### config.mk
export PLATFORM = ihp-sg13g2
export DESIGN_NAME = imem_sync
export DESIGN_NICKNAME = d
export VERILOG_FILES = /design/src/rtl/imem_sync.sv
export SDC_FILE = /design/constraint.sdc
export NUM_CORES = 2
export LEC_CHECK = 0
export ABC_AREA = 0
export BUFFER_PORTS_ARGS = -buffer_cell sg13g2_buf_2
export CORE_MARGIN = 20
export CORE_UTILIZATION = 25
export DETAILED_ROUTE_END_ITERATION = 8
export PLACE_DENSITY_LB_ADDON = 0.08
export SLEW_MARGIN = 20
export SYNTH_ARGS = -nofsm -noshare
export SYNTH_HDL_FRONTEND = slang
export SYNTH_SLANG_ARGS = --single-unit
### constraint.sdc
create_clock -name clk -period 4.5 [get_ports clk]
set_input_delay 0.9 -clock clk [delete_from_list [all_inputs] [get_ports clk]]
set_output_delay 0.9 -clock clk [all_outputs]
set_load 0.1 [all_outputs]
### src/rtl/imem_sync.sv
// Instruction memory with a power-up NOP fill sequence, registered fetch port
// and a byte-lane program-write port with write-first forwarding to fetch.
module imem_sync #(
  parameter int unsigned NUM_INST = 128,
  parameter logic [31:0] NOP_INST = 32'h00000013
) (
  input  logic        clk,
  input  logic        rst_n,
  input  logic [31:0] pc,
  input  logic        fetch_req,
  input  logic        stall,
  output logic [31:0] instr,
  output logic        instr_valid,
  output logic        fetch_fault,
  output logic        busy,
  input  logic        prog_we,
  input  logic [31:0] prog_addr,
  input  logic [31:0] prog_data,
  input  logic [3:0]  prog_be
);

  localparam int unsigned IDX_W = (NUM_INST > 1) ? $clog2(NUM_INST) : 1;

  typedef enum logic {
    FILL,
    READY
  } state_e;

  state_e            state_q, state_d;
  logic [IDX_W-1:0]  fill_idx_q, fill_idx_d;
  logic              busy_q, busy_d;
  logic [31:0]       instr_q, instr_d;
  logic              valid_q, valid_d;
  logic              fault_q, fault_d;

  logic [31:0]       mem [NUM_INST];

  logic [IDX_W-1:0]  f_idx;
  logic              f_fault;
  logic [IDX_W-1:0]  p_idx;
  logic              p_ok;
  logic [31:0]       p_word;
  logic [31:0]       rd_word;
  logic              mem_we;
  logic [IDX_W-1:0]  mem_waddr;
  logic [31:0]       mem_wdata;
  logic              unused_prog_lsb;

  assign f_idx           = pc[IDX_W+1:2];
  assign f_fault         = (pc[1:0] != 2'b00) || (|pc[31:IDX_W+2]);
  assign p_idx           = prog_addr[IDX_W+1:2];
  assign p_ok            = ~|prog_addr[31:IDX_W+2];
  assign unused_prog_lsb = ^prog_addr[1:0];

  // Merged program word feeds both the array write and the same-word fetch bypass.
  always_comb begin
    p_word = mem[p_idx];
    for (int unsigned k = 0; k < 4; k++) begin
      if (prog_be[k]) p_word[8*k +: 8] = prog_data[8*k +: 8];
    end
    rd_word = mem[f_idx];
    if (prog_we && p_ok && (p_idx == f_idx)) rd_word = p_word;
  end

  always_comb begin
    state_d    = state_q;
    fill_idx_d = fill_idx_q;
    busy_d     = busy_q;
    instr_d    = instr_q;
    valid_d    = valid_q;
    fault_d    = fault_q;
    mem_we     = 1'b0;
    mem_waddr  = fill_idx_q;
    mem_wdata  = NOP_INST;
    unique case (state_q)
      FILL: begin
        mem_we     = 1'b1;
        fill_idx_d = fill_idx_q + IDX_W'(1);
        if (fill_idx_q == '1) begin
          state_d = READY;
          busy_d  = 1'b0;
        end
      end
      READY: begin
        if (prog_we && p_ok) begin
          mem_we    = 1'b1;
          mem_waddr = p_idx;
          mem_wdata = p_word;
        end
        if (!stall) begin
          if (fetch_req) begin
            valid_d = 1'b1;
            fault_d = f_fault;
            instr_d = f_fault ? NOP_INST : rd_word;
          end else begin
            valid_d = 1'b0;
          end
        end
      end
      default: state_d = FILL;
    endcase
  end

  always_ff @(posedge clk or negedge rst_n) begin
    if (!rst_n) begin
      state_q    <= FILL;
      fill_idx_q <= '0;
      busy_q     <= 1'b1;
      instr_q    <= NOP_INST;
      valid_q    <= 1'b0;
      fault_q    <= 1'b0;
    end else begin
      state_q    <= state_d;
      fill_idx_q <= fill_idx_d;
      busy_q     <= busy_d;
      instr_q    <= instr_d;
      valid_q    <= valid_d;
      fault_q    <= fault_d;
    end
  end

  always_ff @(posedge clk) begin
    if (mem_we) mem[mem_waddr] <= mem_wdata;
  end

  assign instr       = instr_q;
  assign instr_valid = valid_q;
  assign fetch_fault = fault_q;
  assign busy        = busy_q;

endmodule

==> results by group <==
Outcome
  – Status: finished, violations left
  – Failing checks: fanout limit

Placed design
  – Pre-CTS setup slack: -0.446 ns
  – Cell Area, Placed: between 400000 and 500000 um^2
  – I/O Buffers: around 140
  – DP Wirelength: between 1000 and 1500 mm
  – GPL Wtd Cong: 0.507
  – Placed Cells: roughly 26k

Setup path
  – Crit path capture type: register
  – CP Max Fanout: 8
  – CP Capture Point: mem[52][0]
  – Worst Setup SP: prog_addr[3]
  – Crit path DAT: 4.63 ns
  – R2R Setup Slk: ~1.1 ns
  – Reg2Reg Depth: 10
  – CP Launch Type: input pin
  – Worst r2r src: state_q
  – Crit Path Class: input pin to register
  – R2r endpoint: mem[90][31]
  – WP data required: just over 5 ns

Die
  – Rows: around 350
  – Die height: ~1.3 mm
  – CORE AREA: 1710000 um^2
  – Starting Density: about a quarter
  – # IOs: between 100 and 150
  – Die width: roughly 1.3 mm
  – Die ar.: ~1800000 um^2
  – # Taps: 0

Synth
  – Count leader, synth: dfrbpq_1
  – Synth area leader: dfrbpq_1
  – Syn avg cell area: about 22 um^2
  – Post-synthesis xor/xnor area fraction: less than 1%
  – Seq/Total Area, Yosys: 47.4%
  – Yosys reg bits: around 4.1k
  – Syn. warnings: 1
  – Top cells by count, synth: dfrbpq_1 (4139), nand2_1 (3804), o21ai_1 (3652), mux4_1 (2137), mux2_1 (928)
  – Mux share of post-synthesis cell area: between 20% and 30%
  – Largest family of logic cells by synthesized area: multiplexers
  – Unique masters post-synth: 38
  – Ranking of synthesized cells by area: dfrbpq_1 (47%), mux4_1 (19%), o21ai_1 (7.7%)
  – Cells after Synth: a little under 20k
  – Post-synth top flop: dfrbpq_1
  – Simple logic cell fraction of the synthesized area: under 10%
  – Compound-cell area share of the yosys netlist: 9.95%
  – Synth Cell Area: 428000 um^2
  – Synth top area share: ~47%

Pwr
  – Clk pwr share: between 40% and 50%
  – Power Density: 183 nW/um^2
  – Leak: roughly 78000 nW
  – Combinational Power Share: 6.1%
  – IR drop worst, VDD: 0.0104 V
  – Internal Power: between 70 and 80 mW
  – Sequential cell fraction of total power: ~54%
  – Sw power: approximately 16 mW
  – Net Sw Frac: ~18%

Clocking
  – Worst-case clock buffer depth: 5
  – Clock Pin Slew Worst Setup and Hold Paths: 0.03 ns
  – Clock latency on the worst-skew pair: just over 0.7 ns
  – H-tree depth reported by CTS: 7
  – TritonCTS Sinks: approximately 4.1k
  – Clock root cell: buf_16
  – Post-CTS Setup Bufs: 0
  – Resize count post-CTS: 0
  – CTS tree: done
  – Hold Buf Count CTS: 0
  – CTS buffer count: slightly above 700

Detailed routing
  – DRT Pass-1 Iters: 5
  – Drc violations: 0
  – Via count: between 150k and 200k
  – Vias per inst: between 6 and 7
  – WL/cell: 63.8 um
  – Top Metal Used: Metal5
  – Remaining antenna violation count: 0
  – DR iter-0 viols: around 13k
  – WL Metal2: ~800 mm
  – Routed wl Metal4: 63.3 mm
  – Routed Wire Length: 1700 mm
  – WL Metal3: 845 mm

STA
  – RSZ-0062 raised after global routing: no
  – Final worst setup slack: approximately 0.42 ns
  – Hold_ws: 0.282 ns
  – Final Hold Vio Count: 0
  – Relative slew margins: between 40 and 50%
  – Slew Limit Fails: 0
  – Post-Route Skew: about 0.05 ns
  – Post-layout minimum cycle time: roughly 4.1 ns
  – Fmax: 245 MHz
  – Final period utilization: between 90% and 100%
  – Final setup violation count: 0
  – Worst-Margin Slew: 1.38 ns
  – Max-fanout violation count: 11

Global route
  – Largest net degree at the start of global routing: 17
  – GRT Resource Usage Total: approximately 12%
  – First-pass GRT wire length: between 2000 and 2500 mm
  – Initial antenna violation count: around 170
  – GRT overflow: 0
  – Number of global-route vias before repair: 182k

Run
  – Max_cap viols: 0

Finish
  – Finished Layout Cells: around 27k
  – Layout Utilization: 29.5%
  – Nets@finish: 26.7k
  – Share of layout cells above drive strength 1: between 10% and 20%
  – Final Cell Area: about 500000 um^2
  – P&R area growth vs syn: 17.4%

Min path
  – Type of the most critical hold path: register to register
  – Min-delay src: busy
  – WHS Path Cells: 2
==> power groups by stage <==
| stage | clock network, mW | registers (mW) | logic, mW |
|---|---|---|---|
| floorplan | 0 | 49.9 | 3.65 |
| global placement | 0 | 49.9 | 5.58 |
| detailed placement | 0 | 49.9 | 5.58 |
| CTS | 37.1 | 49.5 | 5.58 |
| global route | 38.6 | 49.5 | 5.89 |
| finish | 36.9 | 49.5 | 5.61 |
==> cells by family after synthesis <==
logic type             Yosys count
XOR/XNOR                        13
buffers and inverters         2514
AND/OR/NAND/NOR               5464
flip-flops                    4139
other                            1
AO/OA/AOI/OAI                 4441
multiplexers                  3065
==> worst max-delay path, cell delays in order <==
cell,delay (ns)
buf_2,0.20
buf_8,0.23
buf_2,0.22
buf_1,0.21
buf_1,0.18
buf_1,0.17
mux4_1,0.25
nand4_1,0.06
nand3_1,0.18
a221oi_1,0.38
buf_4,0.24
a221oi_1,0.11
nor4_2,0.54
buf_4,0.30
buf_1,0.17
buf_1,0.16
o21ai_1,0.08
==> layout make-up <==
type / instances / area (um^2)
Antenna cell: 60 / 327
Clock buffer: 727 / 32900
Clock inverter: 1 / 5.44
Fill cell: 111000 / 1200000
Inverter: 174 / 951
Multi-Input combinational cell: 13000 / 183000
Sequential cell: 4139 / 203000
Tie cell: 4096 / 29700
Timing Repair Buffer: 4507 / 52700
==> sequential cells by signal, summed over array words and instances, names as in the netlist <==
register / flops
instr_valid: 1
fetch_fault: 1
state_q: 1
mem: 4096
busy: 1
instr: 32
fill_idx_q: 7
==> per-layer routing <==
metal / vias to the layer above / track usage (%)
Metal1: 86900 / -
Metal2: 88700 / 24.8
Metal3: 4600 / 21.2
Metal4: 227 / 0.465
Metal5: - / 0.161
==> how the worst min path moves through the flow <==
stage               slack, ns     endpoint
global route             0.03  instr_valid
global placement         0.28     instr[4]
detailed placement       0.28     instr[4]
finish                   0.28         busy
CTS                      0.02  instr_valid
floorplan                0.26     instr[4]
==> layout by cell type (no fill, tap or decap), types with 270 or more instances in the layout <==
| master | netlist | layout |
|---|---|---|
| nand2_1 | 3804 | 3804 |
| dfrbpq_1 | 4139 | 4139 |
| o21ai_1 | 3652 | 3652 |
| tiehi | 1 | 4096 |
| buf_4 | 828 | 684 |
| nor2_1 | 661 | 659 |
| buf_8 | 914 | 604 |
| a221oi_1 | 270 | 270 |
| buf_1 | 127 | 1985 |
| buf_2 | 409 | 1156 |
| buf_16 | 62 | 805 |
| mux4_1 | 2137 | 2137 |
| mux2_1 | 928 | 928 |
| a22oi_1 | 339 | 339 |
==> per-stage QoR <==
stage	TNS (ns)	power, mW
floorplan	0	53.6
global placement	-236.29	55.5
detailed placement	-197.13	55.5
CTS	0	92.2
global route	0	94.0
finish	0	92.0
No activity file was read; power rests on OpenSTA's default activity.
